<file path="src/rtl/fb_render_ctrl.sv">
// fb_render_ctrl: clear / draw / wait-for-swap sequencer driving the framebuffer write port.
module fb_render_ctrl #(
  parameter int ADDR_WIDTH = 17,
  parameter int H_RES = 320,
  parameter int V_RES = 240
) (
  input  logic                  clk,
  input  logic                  rst,
  input  logic                  vsync,
  input  logic                  frame_start,
  input  logic [7:0]            clear_color,
  input  logic                  px_valid,
  output logic                  px_ready,
  input  logic [8:0]            px_x,
  input  logic [7:0]            px_y,
  input  logic [7:0]            px_color,
  input  logic                  raster_done,
  output logic                  fb_wea,
  output logic [ADDR_WIDTH-1:0] fb_addra,
  output logic [7:0]            fb_dina,
  output logic                  busy,
  output logic                  frame_swapped,
  output logic [7:0]            overrun_cnt
);
  localparam int NUM_PIXELS = H_RES * V_RES;
  typedef enum logic [1:0] {IDLE, CLEAR, DRAW, WAIT_SWAP} state_t;
  state_t state;
  logic prev_vsync, vs_fall, in_range;
  logic [7:0] color;
  logic [ADDR_WIDTH-1:0] cnt, px_addr;
  assign vs_fall  = prev_vsync & ~vsync;
  assign px_ready = state == DRAW;
  assign busy     = state != IDLE;
  assign in_range = int'(px_x) < H_RES && int'(px_y) < V_RES;
  // y*320 as two shifts, matching the framebuffer's linear layout
  assign px_addr  = (ADDR_WIDTH'(px_y) << 8) + (ADDR_WIDTH'(px_y) << 6) + ADDR_WIDTH'(px_x);
  always_ff @(posedge clk) begin
    if (rst) begin
      state         <= IDLE;
      prev_vsync    <= 1'b0;
      color         <= '0;
      cnt           <= '0;
      fb_wea        <= 1'b0;
      fb_addra      <= '0;
      fb_dina       <= '0;
      frame_swapped <= 1'b0;
      overrun_cnt   <= '0;
    end else begin
      prev_vsync    <= vsync;
      fb_wea        <= 1'b0;
      frame_swapped <= 1'b0;
      if (vs_fall && (state == CLEAR || state == DRAW) && overrun_cnt != 8'hFF)
        overrun_cnt <= overrun_cnt + 8'd1;
      case (state)
        IDLE: if (frame_start) begin
          state <= CLEAR;
          color <= clear_color;
          cnt   <= '0;
        end
        CLEAR: begin
          fb_wea   <= 1'b1;
          fb_addra <= cnt;
          fb_dina  <= color;
          cnt      <= cnt + 1'b1;
          if (cnt == ADDR_WIDTH'(NUM_PIXELS - 1)) state <= DRAW;
        end
        DRAW: begin
          if (px_valid && in_range) begin
            fb_wea   <= 1'b1;
            fb_addra <= px_addr;
            fb_dina  <= px_color;
          end
          if (raster_done) state <= WAIT_SWAP;
        end
        WAIT_SWAP: if (vs_fall) begin
          state         <= IDLE;
          frame_swapped <= 1'b1;
        end
        default: state <= IDLE;
      endcase
    end
  end
endmodule

</file>
<file path="config.mk">
export PLATFORM = asap7
export DESIGN_NAME = fb_render_ctrl
export DESIGN_NICKNAME = d
export VERILOG_FILES = /design/src/rtl/fb_render_ctrl.sv
export SDC_FILE = /design/constraint.sdc
export NUM_CORES = 1
export LEC_CHECK = 0
export BUFFER_PORTS_ARGS = -buffer_cell BUFx4_ASAP7_75t_R
export CAP_MARGIN = 5
export CORE_ASPECT_RATIO = 1.75
export CORE_UTILIZATION = 61
export CORNER = BC
export DETAILED_ROUTE_END_ITERATION = 16
export GPL_TIMING_DRIVEN = 0
export MAX_ROUTING_LAYER = M5
export PLACE_DENSITY = 0.95
export SYNTH_ARGS = -nofsm -noshare
export SYNTH_HDL_FRONTEND = slang
export SYNTH_SLANG_ARGS = --single-unit
</file>
<file path="constraint.sdc">
# times in ps, capacitances in fF
create_clock -name clk -period 480 [get_ports clk]
set_input_delay 24 -clock clk [delete_from_list [all_inputs] [get_ports clk]]
set_output_delay 24 -clock clk [all_outputs]
set_load 1 [all_outputs]
</file>
<file path="asap7_excerpts/config.mk">
# From asap7/config.mk (excerpt)
# The design's config.mk overrides what is set with ?=.
export DONT_USE_CELLS          = *x1p*_ASAP7* *xp*_ASAP7*
export DONT_USE_CELLS          += SDF* ICG*
export IO_PLACER_H             ?= M4
export IO_PLACER_V             ?= M5
export PLACE_DENSITY ?= 0.60
export MIN_ROUTING_LAYER       ?= M2
export MIN_CLK_ROUTING_LAYER   ?= M4
export MAX_ROUTING_LAYER       ?= M7
</file>
<file path="asap7_excerpts/tech.lef">
# From asap7/lef/asap7_tech_1x_201209.lef (excerpt)
LAYER M2
  TYPE ROUTING ;
  DIRECTION HORIZONTAL ;
  WIDTH 0.018 ;
  PITCH 0.045 0.036 ;
END M2
LAYER M3
  TYPE ROUTING ;
  DIRECTION VERTICAL ;
  PITCH 0.036 ;
  WIDTH 0.018 ;
END M3
LAYER M4
  TYPE ROUTING ;
  DIRECTION HORIZONTAL ;
  PITCH 0.048 ;
  WIDTH 0.024 ;
END M4
LAYER M5
  TYPE ROUTING ;
  DIRECTION VERTICAL ;
  PITCH 0.048 ;
  WIDTH 0.024 ;
END M5
LAYER M6
  TYPE ROUTING ;
  DIRECTION HORIZONTAL ;
  PITCH 0.064 ;
  WIDTH 0.032 ;
END M6
LAYER M7
  TYPE ROUTING ;
  DIRECTION VERTICAL ;
  PITCH 0.064 ;
  WIDTH 0.032 ;
  TYPE ROUTING ;
  DIRECTION VERTICAL ;
END M7
# From asap7/lef/asap7sc7p5t_28_R_1x_220121a.lef (excerpt)
SITE asap7sc7p5t
  CLASS CORE ;
  SIZE 0.054 BY 0.270 ;
END asap7sc7p5t
</file>
<file path="asap7_excerpts/setRC.tcl">
# From asap7/setRC.tcl (excerpt)
# Resistance in kohm and capacitance in fF, per um of wire. Final timing uses extracted values instead.
set_layer_rc -layer M2 -resistance 4.62311E-02 -capacitance 1.84542E-01
set_layer_rc -layer M3 -resistance 3.63251E-02 -capacitance 1.53955E-01
set_layer_rc -layer M4 -resistance 2.03083E-02 -capacitance 1.89434E-01
set_layer_rc -layer M5 -resistance 1.93005E-02 -capacitance 1.71593E-01
set_layer_rc -layer M6 -resistance 1.18619E-02 -capacitance 1.76146E-01
set_layer_rc -layer M7 -resistance 1.25311E-02 -capacitance 1.47030E-01
set_wire_rc -signal -resistance 3.23151E-02 -capacitance 1.73323E-01
set_wire_rc -clock -resistance 5.13971E-02 -capacitance 1.44549E-01
</file>
<file path="asap7_excerpts/cells.lib">
/* Parts of the Liberty data used for synthesis and timing (excerpt, values as in the source).
   Cells: for some kinds of gate, the type with the most instances after synthesis (run 1). It also
   covers part of the worst setup path after synthesis (run 1). Delay tables are given for some arcs
   of that path. The other tables are samples, cut to their first index points. All files have the
   units and conditions of the first. Other cells, attributes and tables are omitted. */
/* asap7/lib/NLDM/asap7sc7p5t_INVBUF_RVT_FF_nldm_220122.lib.gz */
library (asap7sc7p5t_INVBUF_RVT_FF_nldm_211120) {
  delay_model : table_lookup;
  capacitive_load_unit (1,ff);
  leakage_power_unit : "1pW";
  time_unit : "1ps";
  voltage_unit : "1V";
  nom_temperature : 0;
  nom_voltage : 0.77;
  operating_conditions (PVT_0P77V_0C) {
    process : 1;
    temperature : 0;
    voltage : 0.77;
  }
  cell (INVx1_ASAP7_75t_R) {
    area : 0.04374;
    leakage_power () {
      value : 32.6162;
    }
    pin (Y) {
      direction : output;
      function : "!A";
    }
    pin (A) {
      direction : input;
      capacitance : 0.683716;
      rise_capacitance : 0.683678;
      fall_capacitance : 0.683716;
    }
  }
}
/* asap7/lib/NLDM/asap7sc7p5t_SIMPLE_RVT_FF_nldm_211120.lib.gz */
library (asap7sc7p5t_SIMPLE_RVT_FF_nldm_250407) {
  lu_table_template (delay_template_7x7) {
    variable_1 : input_net_transition;
    variable_2 : total_output_net_capacitance;
  }
  cell (AND3x2_ASAP7_75t_R) {
    area : 0.10206;
    pin (Y) {
      direction : output;
      function : "(A * B * C)";
      timing () {
        related_pin : "B";
        timing_sense : positive_unate;
        timing_type : combinational;
        cell_rise (delay_template_7x7) {
          index_1 ("5, 10, 20, 40, 80, 160, 320");
          index_2 ("1.44, 2.88, 5.76, 11.52, 23.04, 46.08, 92.16");
          values ( \
            "20.4906, 23.4198, 28.2793, 36.7015, 52.3298, 82.8674, 143.717", \
            "21.4611, 24.3906, 29.2467, 37.6778, 53.3062, 83.8467, 144.698", \
            "23.4622, 26.3911, 31.2366, 39.6655, 55.2989, 85.8438, 146.693", \
            "26.777, 29.763, 34.7034, 43.2075, 58.8996, 89.448, 150.303", \
            "31.6612, 34.7174, 39.7207, 48.2856, 64.1209, 94.7624, 155.596", \
            "38.5383, 41.7518, 46.8922, 55.5478, 71.4005, 102.075, 163.157", \
            "47.9841, 51.5355, 57.0358, 66.0082, 81.9538, 112.668, 173.651" \
          );
        }
      }
    }
    pin (A) {
      direction : input;
      capacitance : 0.654126;
      rise_capacitance : 0.653265;
      fall_capacitance : 0.654126;
    }
    pin (B) {
      direction : input;
      capacitance : 0.612335;
      rise_capacitance : 0.612335;
      fall_capacitance : 0.60135;
    }
    pin (C) {
      direction : input;
      capacitance : 0.645518;
      rise_capacitance : 0.645518;
      fall_capacitance : 0.633676;
    }
  }
  cell (NAND2x1_ASAP7_75t_R) {
    area : 0.08748;
    cell_leakage_power : 73.0228;
    leakage_power () {
      value : 73.0228;
    }
    pin (Y) {
      direction : output;
      function : "(!A) + (!B)";
    }
    pin (A) {
      direction : input;
      capacitance : 1.07898;
      rise_capacitance : 1.07898;
      fall_capacitance : 1.04531;
    }
    pin (B) {
      direction : input;
      capacitance : 1.08055;
      rise_capacitance : 1.07894;
      fall_capacitance : 1.08055;
    }
  }
  cell (OR3x2_ASAP7_75t_R) {
    area : 0.10206;
    pin (Y) {
      direction : output;
      function : "(A) + (B) + (C)";
      timing () {
        related_pin : "A";
        timing_sense : positive_unate;
        timing_type : combinational;
        cell_fall (delay_template_7x7) {
          index_1 ("5, 10, 20, 40, 80, 160, 320");
          index_2 ("1.44, 2.88, 5.76, 11.52, 23.04, 46.08, 92.16");
          values ( \
            "22.7368, 25.6574, 30.3851, 38.3175, 52.4881, 79.5631, 133.181", \
            "23.9562, 26.8677, 31.597, 39.5291, 53.6926, 80.7688, 134.41", \
            "26.8068, 29.7121, 34.4338, 42.3575, 56.557, 83.638, 137.268", \
            "32.2855, 35.246, 39.9826, 47.9098, 62.1098, 89.1965, 142.821", \
            "40.2805, 43.2826, 48.1743, 56.2906, 70.7073, 97.8667, 151.453", \
            "52.152, 55.3652, 60.4281, 68.5809, 82.9737, 110.359, 164.051", \
            "70.3984, 73.9392, 79.4132, 87.9408, 102.48, 129.606, 183.379" \
          );
        }
      }
    }
    pin (A) {
      direction : input;
      capacitance : 0.654571;
      rise_capacitance : 0.654571;
      fall_capacitance : 0.653536;
    }
    pin (B) {
      direction : input;
      capacitance : 0.613134;
      rise_capacitance : 0.601292;
      fall_capacitance : 0.613134;
    }
    pin (C) {
      direction : input;
      capacitance : 0.643408;
      rise_capacitance : 0.630368;
      fall_capacitance : 0.643408;
    }
  }
}
/* asap7/lib/NLDM/asap7sc7p5t_SEQ_RVT_FF_nldm_220123.lib */
library (asap7sc7p5t_SEQ_RVT_FF_nldm_220123) {
  lu_table_template (delay_template_7x7) {
    variable_1 : input_net_transition;
    variable_2 : total_output_net_capacitance;
  }
  power_lut_template (passive_power_template_7x1) {
    variable_1 : input_transition_time;
  }
  cell (DFFHQNx1_ASAP7_75t_R) {
    area : 0.2916;
    leakage_power () {
      value : 150.698;
    }
    pin (QN) {
      direction : output;
      function : "IQN";
      timing () {
        related_pin : "CLK";
        timing_sense : non_unate;
        timing_type : rising_edge;
        cell_fall (delay_template_7x7) {
          index_1 ("5, 10, 20, 40, 80, 160, 320");
          index_2 ("0.72, 1.44, 2.88, 5.76, 11.52, 23.04, 46.08");
          values ( \
            "32.221, 35.789, 41.5655, 50.4255, 65.2031, 92.4605, 145.878", \
            "33.746, 37.3171, 43.095, 51.954, 66.7169, 93.9906, 147.409", \
            "36.461, 40.0331, 45.8049, 54.6668, 69.46, 96.7046, 150.123", \
            "40.3932, 43.9543, 49.7248, 58.5865, 73.3693, 100.627, 154.045", \
            "45.564, 49.1282, 54.8955, 63.7651, 78.5317, 105.809, 159.231", \
            "52.3004, 55.8437, 61.6145, 70.4879, 85.2735, 112.537, 165.966", \
            "60.604, 64.1543, 69.9242, 78.7897, 93.5819, 120.861, 174.31" \
          );
        }
      }
    }
    pin (CLK) {
      direction : input;
      capacitance : 0.52201;
      rise_capacitance : 0.517449;
      fall_capacitance : 0.52201;
      internal_power () {
        when : "(!D * !QN)";
        fall_power (passive_power_template_7x1) {
          index_1 ("5, 10");
          values ( \
            "0.729938, 0.724046" \
          );
        }
      }
    }
    pin (D) {
      direction : input;
      capacitance : 0.62135;
      rise_capacitance : 0.62135;
      fall_capacitance : 0.619256;
    }
    ff (IQN,IQNN) {
      clocked_on : "CLK";
      next_state : "!D";
    }
  }
}
</file>
# Word-level counts from Yosys, hierarchy flattened
# Index checks and enable logic that the tools add are counted.
classes:
  n_addsub: 4
  order_cmp: 2
  eq_ne: 10
  muxes: 14
  bitwise: 3
  n_reduce_logical: 14
ops:
  columns: ["operator", "n"]
  rows:
  - ["case mux 17 bit (2 select lines)", 2]
  - ["two-way mux 17 bit", 2]
  - ["adder 16 x 14 -> 17 bit", 1]
  - ["adder 17 x 1 -> 17 bit (second input constant)", 1]
  - ["adder 17 x 9 -> 17 bit", 1]
  - ["equality test 17 bit (second input constant)", 1]
  - ["case mux 8 bit (2 select lines)", 1]
  - ["< comparator 9 bit (second input constant)", 1]
  - ["adder 8 x 1 -> 8 bit (second input constant)", 1]
  - ["< comparator 8 bit (second input constant)", 1]
  - ["two-way mux 2 bit", 4]
  - ["two-way mux 8 bit", 1]
  - ["inequality test 8 bit (second input constant)", 1]
  - ["case mux 2 bit (4 select lines)", 1]
  - ["inequality test 2 x 1 -> 1 bit (second input constant)", 3]
  - ["AND reduction 2 bit", 3]
  - ["nonzero test 2 bit", 3]
  - ["equality test 2 bit (second input constant)", 2]
  - ["logical AND 1 bit", 4]
  - ["inequality test 2 bit (second input constant)", 2]
  - ["AND reduction 4 bit", 1]
  - ["equality test 2 x 1 -> 1 bit (second input constant)", 1]
  - ["zero test 2 bit", 1]
  - ["two-way mux 1 bit", 2]
  - ["5 further kinds", 6]
word_totals:
  ff_bits: 63
  input_bits: 39

# Logic depth before layout (Yosys ltp)
# Gate-level depths: netlist (run 1).
logic_depth:
  word_depth: 5
  mapped_depth: 10

# Least setup slack after synthesis (run 1)
# No wires, ideal clock.
synth_path:
  path_kind: "reg-to-reg"
  startpoint: "reg cnt[0]"
  endpoint: "reg cnt[16]"
  setup_time_ps: 15.2
  t_arrival_ps: 265.8
  path_slack_ps: 199.0
  path_stages_with_launch: 8
  cell_sequence: "DFFHQNx1 > OR3x2 > OR5x1 > OR4x2 > OR4x2 > OR4x1 > OAI21x1 > AND3x2"
synth_between:
  elab_chain_len: 2
synth_rtl:
  columns: ["element", "line", "text"]
  rows:
  - ["from (decl)", "30", "logic [ADDR_WIDTH-1:0] cnt, px_addr;"]
  - ["from (signal assigned)", "64", "cnt <= cnt + 1'b1;"]
  - ["adder 17 x 1 -> 17 bit", "64", null]
  - ["case mux 17 bit (2 select lines)", "54", "case (state)"]
# Every way passes these cells.
# A chain may end at the register's enable or synchronous reset.

# Final worst setup path (run 1)
# Same ends and word-level chain as after synthesis.

# Use of the excerpt's cells after synthesis (run 1)
synth_cells_by_type:
  columns: ["cell", "n", "area_um2"]
  rows:
  - ["INVx1", 68, 2.974]
  - ["DFFHQNx1", 63, 18.371]
  - ["NAND2x1", 44, 3.849]
  - ["AND3x2", 1, 0.102]
  - ["OR3x2", 1, 0.102]
  - ["types not in the excerpt (28)", 251, 27.702]
  - ["total", 428, 53.100]

# Cell delays on the worst setup path before layout (run 1)
# No wires, ideal clock.
synth_launch:
  path_kind: "reg-to-reg"
  launch_clock_arrival_ps: 0.0
synth_arcs:
  columns: ["cell", "pins", "edges", "input_slew_ps", "output_load_fF", "arc_delay_ps", "t_out_ps"]
  rows:
  - ["DFFHQNx1", "CLK -> QN", "rise -> fall", 0.0, 4.74, 45.7, 45.7]
  - ["OR3x2", "A -> Y", "fall -> fall", 33.4, 3.51, 34.5, 80.2]
  - ["OR5x1", "E -> Y", "fall -> fall", 15.9, 2.40, 39.8, 120.0]
  - ["OR4x2", "D -> Y", "fall -> fall", 20.2, 5.21, 41.4, 161.4]
  - ["OR4x2", "D -> Y", "fall -> fall", 22.1, 4.60, 40.6, 202.0]
  - ["OR4x1", "D -> Y", "fall -> fall", 20.4, 2.16, 33.1, 235.0]
  - ["OAI21x1", "A2 -> Y", "fall -> rise", 17.6, 0.61, 9.9, 244.9]
  - ["AND3x2", "B -> Y", "rise -> rise", 15.6, 0.62, 20.9, 265.8]
synth_path_end:
  t_arrival_ps: 265.8
  t_required_ps: 464.8
  path_slack_ps: 199.0

==> qor.txt, run 1 <==
Asr flop ratio synth: 0
Die X-Extent: 9.05 um
Final layout net count: 557
Root Driver: BUFx4
Post-synthesis compound-gate area fraction: 0.271
Non-Filler Instances: 608
Largest net degree at the start of global routing: 11
RePlAce Congestion: 0.560
Count of input and output buffers: 73
Filler cell count: 405
Synth Cell Area: 53.1 um2
Lkg Pwr: 41.9 nW
Post-synth top area share: 0.346
Area of the die: 130 um2
Peak Freq: 3.38 GHz
Synth cell types: 33
Period utilization: 0.617
H-tree level count: 3
Clk slew on worst S/H paths: 17 ps
Initial Util: 0.623
Pwr/cell area: 7910 nW/um2
# DRC: 0
Final setup TNS: 0 ps
Crit path DAT: 335 ps
Number of global-route vias before repair: 4127
Routed Antenna Nets: 0
WL final: 1140 um
Fin area: 65.4 um2
# clock sinks: 63
Core ar.: 85.3 um2
Peak supply drop: 2.80 mV
CTS buffer count: 9
Setup Fix Bufs, Post-CTS: 0
Number of max-cap violations: 0
WS Path Type: reg2reg
HP Class: in2reg
Worst skew pair latency: 47 ps
Die height: 14.3 um
Simple-Gate Fraction of Synth Area: 0.231
Max-slew violations: 0
Routed length per instance: 1.88 um
Area leader, netlist: DFFHQNx1
CP max FO: 7
RSZ-0062 raised after global routing: false
Crit path required time: 518 ps
Final Skew: 2.89 ps
Mapped Nets: 472
TritonRoute pass-1 iters: 3
Inst Count DP: 591
Sequential area share after synthesis: 0.346
Clock Path Buffers: 2
Flops & latches, synth: 63
Antenna cells: 0
CP Launch Type: flop
Final setup viols: 0
CP Capture Type: flop
Vias: 4143
Most area-consuming cells after synthesis: DFFHQNx1, OA211x2, NAND2x1
Final Power: 0.517 mW
Post-DP HPWL: 893 um
GRT Total Usage: 0.147
Dominant synthesized flop cell: DFFHQNx1
Main combinational cell family by area after synthesis: compound AO/OA/AOI/OAI gates
Xor and xnor area share after synthesis: 0.0423
Synth Area per Inst: 0.124 um2
Cells after synthesis: 428
Fin. Hold Viols: 0
Max-Slew Margin vs Limit: 0.806
Row count: 45
Post-synthesis adder-cell area fraction: 0.0192
Outcome: complete, no violations
Io pins: 76
Layout area overhead: 23.3%
CTS tree: done
Total gr overflow: 0
Crit path time final: 296 ps
First-pass GRT wire length: 1840 um
Placed Instance Area: 63.2 um2
Iteration-0 DRC Markers: 122
Count of yosys warnings during synthesis: 1
Share of post-route cells with drive strength above 1: 0.425
Vias/cell: 6.81
Worst slew pin tran: 62.0 ps
==> report_power, final <==
| group | internal, mW | leakage, nW | total, mW | switching, mW |
|---|---|---|---|---|
| clock | 0.115 | 1.86 | 0.189 | 0.0733 |
| combinational | 0.0587 | 29.7 | 0.112 | 0.0533 |
| sequential | 0.210 | 10.3 | 0.217 | 0.00643 |
| total | 0.384 | 41.9 | 0.517 | 0.133 |
==> area by class of cell <==
class / instances / area, um2 / area share
buffer: 25 / 1.85 / 0.0283
multi-input combinational: 272 / 29.9 / 0.457
inverter: 68 / 2.97 / 0.0454
timing repair buffer: 74 / 7.52 / 0.115
sequential: 63 / 18.4 / 0.281
clock buffer: 16 / 2.20 / 0.0336
tap: 90 / 2.62 / 0.0401
==> per-stage QoR <==
step	utilization	hold slack (ps)	worst slack, ps
floorplan	-	26.2	199
CTS	0.767	1.50	188
global placement	0.741	40.2	170
global route	0.767	0.257	181
detailed placement	0.741	40.3	159
finish	0.767	1.63	184
==> Yosys cell counts, drive strengths merged (11+ instances only) <==
cell	number
NOR2	14
DFFHQN	63
OR2	11
AOI211	17
OR4	13
BUF	25
OR3	14
AND2	18
INV	68
OA211	42
AO21	24
NAND2	44
XNOR2	11
==> state kept, by name (all words and copies together) (netlist names) <==
| register | flops |
|---|---|
| cnt | 17 |
| color | 8 |
| fb_addra | 17 |
| fb_dina | 8 |
| fb_wea | 1 |
| frame_swapped | 1 |
| overrun_cnt | 8 |
| prev_vsync | 1 |
| state | 2 |
==> worst max-delay path, cell delays in order (launching register included) <==
cell and delay (ps):
DFFHQNx1 53, OR3x2 37, OR5x1 43, OR4x2 43, OR4x2 42, OR4x1 34, OAI21x1 11, AND3x2 22
==> what timing repair did <==
| action | in CTS | in global routing |
|---|---|---|
| hold buffers | 1 | 0 |
| gates resized for setup | 0 | 0 |
| endpoints found under the hold margin | 1 | 0 |
==> path summary, 6_finish.rpt <==
| path | start | endpoint | slack [ps] | cells past startpoint |
|---|---|---|---|---|
| worst min register to register | fb_dina[1]$_SDFFE_PP0P_ | fb_dina[1]$_SDFFE_PP0P_ | 41 | 1 |
| worst min-delay path | clear_color[6] | color[6]$_SDFFE_PP0P_ | 2 | 2 |
| worst max register to register | cnt[0]$_SDFFE_PP0P_ | cnt[16]$_SDFFE_PP0P_ | 184 | 7 |
| worst max-delay path | cnt[0]$_SDFFE_PP0P_ | cnt[16]$_SDFFE_PP0P_ | 184 | 7 |
==> layer usage <==
| layer | up-vias | routed length, um | global-route usage |
|---|---|---|---|
| M7 | - | 0 | - |
| M6 | 0 | 0 | - |
| M5 | 0 | 44 | 0.0408 |
| M4 | 52 | 83 | 0.0295 |
| M3 | 262 | 666 | 0.267 |
| M2 | 2207 | 348 | 0.202 |
| M1 | 1622 | - | - |
==> cells in the final DEF, fill, tap and decap left out, types with 4 or more instances in the layout <==
cell type,count
BUFx4,82
NOR2x1,14
OR4x1,8
XNOR2x2,11
OR4x2,5
AND4x1,4
AND3x1,9
BUFx2,26
FAx1,5
NAND2x1,44
AND2x2,18
DFFHQNx1,63
AO21x1,24
OR3x1,11
OAI21x1,8
OA211x2,42
AOI211x1,17
OR2x2,11
INVx1,68
AOI21x1,10
OA21x2,10
==> logic make-up (layout without fill, tap and decap cells) <==
family,Yosys count,in the layout
AO/OA/AOI/OAI,120,120
adder cells (fa/ha/maj),5,5
buffers and inverters,93,183
XOR/XNOR,14,14
flip-flops,63,63
AND/OR/NAND/NOR,133,133
No activity file was read; power rests on OpenSTA's default activity.
==> run 2: changes to the inputs <==
Settings changed: CORE_UTILIZATION 61 to 51, PLACE_DENSITY 0.95 to 0.9.
Clock period 480 ps to 240 ps, I/O delays scaled along.
==> run 2 against run 1 <==
Effect of this change: the run now ends with negative setup slack unresolved; non-clock buffer count is 25 higher; count of clock-buffer cells in the layout decreased by 1; sequential share of layout area fell by 0.97 points; register-to-register slack got worse by 190 ps; utilization shrank 9.9 points; cell count increased by 5.4%; sequential cell count did not move; hold slack improved by 0.19 ps; first-iteration DRC count shrank 37%; critical endpoint unchanged; largest cell class unchanged.
==> qor.txt, run 2 (synthesis gave the netlist of run 1 again) <==
Number of buffers and inverters on the critical path: 0 (unchanged)
Leading cell type in the layout, fill and taps excluded: BUFx4 (unchanged)
First-pass GRT wire length: 1860 um (was 1840 um)
Layout area overhead: 27.8% (was 23.3%)
Worst skew pair latency: 46 ps (was 47 ps)
Vias: 4239 (was 4143)
Clock Path Buffers: 2 (unchanged)
Routed Antenna Nets: 0 (unchanged)
Die height: 15.5 um (was 14.3 um)
CP delay by family, top: simple AND/OR/NAND/NOR gates (unchanged)
Inst Count DP: 599 (was 591)
CP peak stage delay: 44 ps (was 53 ps)
GRT Total Usage: 0.123 (was 0.147)
Area of the die: 151 um2 (was 130 um2)
# clock sinks: 63 (unchanged)
Initial Util: 0.523 (was 0.623)
Root Driver: BUFx4 (unchanged)
Number of global-route vias before repair: 4131 (was 4127)
Die X-Extent: 9.71 um (was 9.05 um)
CTS buffer count: 9 (unchanged)
HP Class: in2reg (unchanged)
Non-Filler Instances: 641 (was 608)
Fin. Hold Viols: 0 (unchanged)
Max-slew violations: 0 (unchanged)
Io pins: 76 (unchanged)
CP Capture Type: flop (unchanged)
# DRC: 0 (unchanged)
WL final: 1170 um (was 1140 um)
Vias/cell: 6.61 (was 6.81)
Fin area: 67.8 um2 (was 65.4 um2)
CTS tree: done (unchanged)
Crit path time final: 244 ps (was 296 ps)
Crit path DAT: 282 ps (was 335 ps)
Failing checks: negative setup slack
Slowest stage cell, crit path: DFFHQNx2 (was DFFHQNx1)
Period utilization: 1.02 (was 0.617)
CP Cell Sequence: OR3x2, OR5x1, OR4x2, OR4x2, OR4x1, OAI21x1, AND3x2 (unchanged)
Row count: 49 (was 45)
Post-DP HPWL: 905 um (was 893 um)
RSZ-0062 raised after global routing: true (was false)
Number of max-cap violations: 0 (unchanged)
Cell repeated most along the worst path: OR4x2 (unchanged)
Total gr overflow: 0 (unchanged)
Routed length per instance: 1.83 um (was 1.88 um)
RePlAce Congestion: 0.542 (was 0.560)
Final layout net count: 582 (was 557)
TritonRoute pass-1 iters: 4 (was 3)
H-tree level count: 3 (unchanged)
Final Skew: 3.03 ps (was 2.89 ps)
Share of post-route cells with drive strength above 1: 0.466 (was 0.425)
Setup WS post-layout: -3.85 ps (was 184 ps)
CP Launch Type: flop (unchanged)
Antenna cells: 0 (unchanged)
Max-Slew Margin vs Limit: 0.823 (was 0.806)
Outcome: complete, but fails checks (was complete, no violations)
Crit path required time: 278 ps (was 518 ps)
Iteration-0 DRC Markers: 77 (was 122)
Hold WS: 1.82 ps (was 1.63 ps)
Final setup TNS: -7.57 ps (was 0 ps)
Largest net degree at the start of global routing: 11 (unchanged)
Final setup viols: 3 (was 0)
Peak supply drop: 4.44 mV (was 2.80 mV)
Peak Freq: 4.10 GHz (was 3.38 GHz)
WS Path Type: reg2reg (unchanged)
Regs by FF count: cnt (17), fb_addra (17) (unchanged)
Core ar.: 101 um2 (was 85.3 um2)
Clk slew on worst S/H paths: 16 ps (was 17 ps)
Placed Instance Area: 63.6 um2 (was 63.2 um2)
Commonest cells after routing, fill and taps aside: BUFx4, INVx1, DFFHQNx1 (unchanged)
Filler cell count: 524 (was 405)
Worst slew pin tran: 56.5 ps (was 62.0 ps)
CP max FO: 5 (was 7)
Lkg Pwr: 44.7 nW (was 41.9 nW)
Pwr/cell area: 14800 nW/um2 (was 7910 nW/um2)
Count of input and output buffers: 73 (unchanged)
## run 2: cell types whose count changed in the layout (fill, tap and decap cells not counted), moves of 2 or more
cell / previous run / this run
BUFx2: 26 / 35
BUFx3: 2 / 17
INVx3: 0 / 2
INVx1: 68 / 64
## run 2: area by class of cell
cell class | instances | area [um2] | share of cell area
multi-input cells | 272 | 30.0 | 0.442
flip-flops and latches | 63 | 18.4 | 0.271
repair buffers | 99 | 9.55 | 0.141
inverters | 68 | 3.16 | 0.0466
well taps | 98 | 2.86 | 0.0421
plain buffers | 25 | 1.94 | 0.0286
clock buffers | 15 | 1.88 | 0.0277
clock inverters | 1 | 0.0729 | 0.00107
## run 2: final timing paths
path              cells past startpoint                      from                       end  slack (ps)
setup / recovery                      7       cnt[0]$_SDFFE_PP0P_      cnt[16]$_SDFFE_PP0P_          -4
hold reg to reg                       1  fb_addra[4]$_SDFFE_PP0P_  fb_addra[4]$_SDFFE_PP0P_          41
setup reg to reg                      7       cnt[0]$_SDFFE_PP0P_      cnt[16]$_SDFFE_PP0P_          -4
hold / removal                        4               px_color[2]   fb_dina[2]$_SDFFE_PP0P_           2
## run 2: tightest hold or removal path, stage by stage
cell,delay [ps]
BUFx4,16
NAND2x1,8
OA211x2,17
AOI211x1,7
## run 2: per-stage QoR
stage | worst slack, ps | total power [mW] | utilization
floorplan | -33.7 | 0.602 | -
global placement | -47.0 | 0.668 | 0.627
detailed placement | -49.6 | 0.671 | 0.627
CTS | -1.19 | 1.00 | 0.664
global route | -7.00 | 1.02 | 0.669
finish | -3.85 | 1.01 | 0.669
## run 2: power by group
part	switching, mW	internal [mW]	total, mW	leakage (nW)
logic	0.110	0.124	0.233	32.8
clock network	0.144	0.195	0.339	1.59
registers	0.0120	0.421	0.433	10.3
## run 2: repair_timing
action | in CTS | in global routing
pin swaps | 8 | 4
gates resized for setup | 4 | 1
hold buffers | 11 | 1
setup endpoints to repair | 23 | 6
setup buffers | 10 | 4
hold endpoints to repair | 12 | 1
## run 2: per-layer routing
layer  GRT usage  vias to the layer above  wire length (um)
M7             -                        -                 0
M1             -                     1672                 -
M5        0.0418                        0                54
M2         0.165                     2270               369
M6             -                        0                 0
M4        0.0164                       54                69
M3         0.228                      243               678
==> run 3: changes to the inputs <==
Settings changed: CELL_PAD_IN_SITES_DETAIL_PLACEMENT from default to 1, CELL_PAD_IN_SITES_GLOBAL_PLACEMENT from default to 2, CORE_UTILIZATION 51 to 32, GPL_ROUTABILITY_DRIVEN from default to 0, PLACE_DENSITY 0.9 to 0.89.
==> run 3 against run 2 <==
Effect of this change: the flow still finishes with violations (negative setup slack); power rose by 2.2%; sequential share of layout area shrank 0.69 points; sequential power about the same; combinational power rose by 3%; first-iteration DRC count increased by 2.6%; non-clock buffer count rose by 13; cell count up 6.1%; hold slack worse by 0.54 ps; utilization fell by 24 points; via count is 1.5% lower; largest cell class unchanged; largest power group unchanged.
==> qor.txt, run 3 (synthesis gave the netlist of run 1 again) <==
Outcome: complete, but fails checks (unchanged)
Failing checks: negative setup slack (unchanged)
Antenna cells: 0 (unchanged)
Period utilization: 1.05 (was 1.02)
Crit path DAT: 289 ps (was 282 ps)
Multi-input gate area: 30.0 um2 (unchanged)
Inst Count DP: 625 (was 599)
Routed length on M4: 37 um (was 69 um)
Fin area: 69.6 um2 (was 67.8 um2)
Clock Path Buffers: 2 (unchanged)
Lkg Pwr: 45.2 nW (was 44.7 nW)
CP Capture Type: flop (unchanged)
CP delay by family, top: simple AND/OR/NAND/NOR gates (unchanged)
Die X-Extent: 11.7 um (was 9.71 um)
CP Launch Type: flop (unchanged)
HP Class: in2reg (unchanged)
Filler cell count: 1038 (was 524)
Area of the die: 223 um2 (was 151 um2)
CP max FO: 5 (unchanged)
Final Skew: 3.62 ps (was 3.03 ps)
Die height: 19.0 um (was 15.5 um)
Leading cell type in the layout, fill and taps excluded: BUFx4 (unchanged)
Peak Freq: 3.98 GHz (was 4.10 GHz)
GRT Total Usage: 0.0957 (was 0.123)
# clock sinks: 63 (unchanged)
CTS tree: done (unchanged)
Max-slew violations: 0 (unchanged)
Routed length per instance: 1.95 um (was 1.83 um)
Hold WS: 1.28 ps (was 1.82 ps)
Number of global-route vias before repair: 4303 (was 4131)
Commonest cells after routing, fill and taps aside: BUFx4, INVx1, DFFHQNx1 (unchanged)
Vias: 4175 (was 4239)
TritonRoute pass-1 iters: 4 (unchanged)
Worst slew pin tran: 58.8 ps (was 56.5 ps)
Number of max-cap violations: 0 (unchanged)
Layout area overhead: 31.1% (was 27.8%)
Fin. Hold Viols: 0 (unchanged)
CTS buffer count: 9 (unchanged)
# DRC: 0 (unchanged)
Setup WS post-layout: -11.0 ps (was -3.85 ps)
WL final: 1330 um (was 1170 um)
Pwr/cell area: 14800 nW/um2 (about the same)
Largest net degree at the start of global routing: 20 (was 11)
Routed Antenna Nets: 0 (unchanged)
Post-DP HPWL: 1040 um (was 905 um)
Crit path time final: 251 ps (was 244 ps)
CP peak stage delay: 43 ps (was 44 ps)
Iteration-0 DRC Markers: 79 (was 77)
Slowest stage cell, crit path: DFFHQNx2 (unchanged)
Total gr overflow: 0 (unchanged)
Clk slew on worst S/H paths: 17 ps (was 16 ps)
Root Driver: BUFx4 (unchanged)
Highest routed layer: M5 (unchanged)
Number of buffers and inverters on the critical path: 0 (unchanged)
First-pass GRT wire length: 2100 um (was 1860 um)
Count of input and output buffers: 73 (unchanged)
CP Cell Sequence: OR3x2, OR5x1, OR4x2, OR4x2, OR4x1, OAI21x1, AND3x2 (unchanged)
Crit path required time: 278 ps (about the same)
Final layout net count: 595 (was 582)
Peak supply drop: 4.00 mV (was 4.44 mV)
Core ar.: 162 um2 (was 101 um2)
Register area: 18.4 um2 (unchanged)
Max-Slew Margin vs Limit: 0.816 (was 0.823)
Final Power: 1.03 mW (was 1.01 mW)
Row count: 62 (was 49)
Placed Instance Area: 64.4 um2 (was 63.6 um2)
Share of post-route cells with drive strength above 1: 0.478 (was 0.466)
RSZ-0062 raised after global routing: true (unchanged)
Non-Filler Instances: 680 (was 641)
H-tree level count: 3 (unchanged)
M3 WL: 785 um (was 678 um)
WS Path Type: reg2reg (unchanged)
Worst skew pair latency: 47 ps (was 46 ps)
Vias/cell: 6.14 (was 6.61)
Io pins: 76 (unchanged)
M2 WL: 440 um (was 369 um)
Regs by FF count: cnt (17), fb_addra (17) (unchanged)
Cell repeated most along the worst path: OR4x2 (unchanged)
Final setup viols: 3 (unchanged)
Initial Util: 0.328 (was 0.523)
-- run 3: cell type report --
| type | count | share of cell area |
|---|---|---|
| inverters | 68 | 0.0454 |
| plain buffers | 24 | 0.0268 |
| well taps | 124 | 0.0519 |
| clock inverters | 3 | 0.00356 |
| multi-input cells | 272 | 0.431 |
| clock buffers | 13 | 0.0255 |
| flip-flops and latches | 63 | 0.264 |
| repair buffers | 113 | 0.152 |
-- run 3: final timing paths --
| check | from | end | slack (ps) | depth (start not counted) |
|---|---|---|---|---|
| worst max register to register | cnt[0]$_SDFFE_PP0P_ | cnt[16]$_SDFFE_PP0P_ | -11 | 7 |
| worst min-delay path | px_color[2] | fb_dina[2]$_SDFFE_PP0P_ | 1 | 4 |
| worst min register to register | fb_dina[0]$_SDFFE_PP0P_ | fb_dina[0]$_SDFFE_PP0P_ | 41 | 1 |
| worst max-delay path | cnt[0]$_SDFFE_PP0P_ | cnt[16]$_SDFFE_PP0P_ | -11 | 7 |
-- run 3: where the power goes --
group / internal, mW / switching, mW
combinational: 0.129 / 0.112
clock: 0.195 / 0.159
sequential: 0.420 / 0.0119
-- run 3: worst register-to-register path: cells and delay by family, from the launching register on --
kind            cells  stage delay [ps]
simple gates        6              189
compound gates      1               11
flops               1               43
-- run 3: metal layers --
metal	track usage	vias up
M1	-	1698
M2	0.127	2283
M3	0.181	134
M4	0.0132	60
M5	0.0283	0
M6	-	0
M7	-	-
-- run 3: metrics by stage --
stage / TNS, ps / util / setup slack, ps
after CTS: -23.2 / 0.423 / -9.80
final: -26.8 / 0.430 / -11.0
after global placement: -402 / 0.398 / -49.2
after global routing: -51.9 / 0.430 / -16.7
after detailed placement: -437 / 0.398 / -51.1
after floorplan: -109 / - / -33.7
-- run 3: timing repair --
item / in CTS / in global routing
pin swaps: 7 / 3
endpoints found under the setup margin: 23 / 25
setup buffers: 9 / 5
endpoints found under the hold margin: 14 / 11
hold buffers: 15 / 11
gates resized for setup: 4 / 1
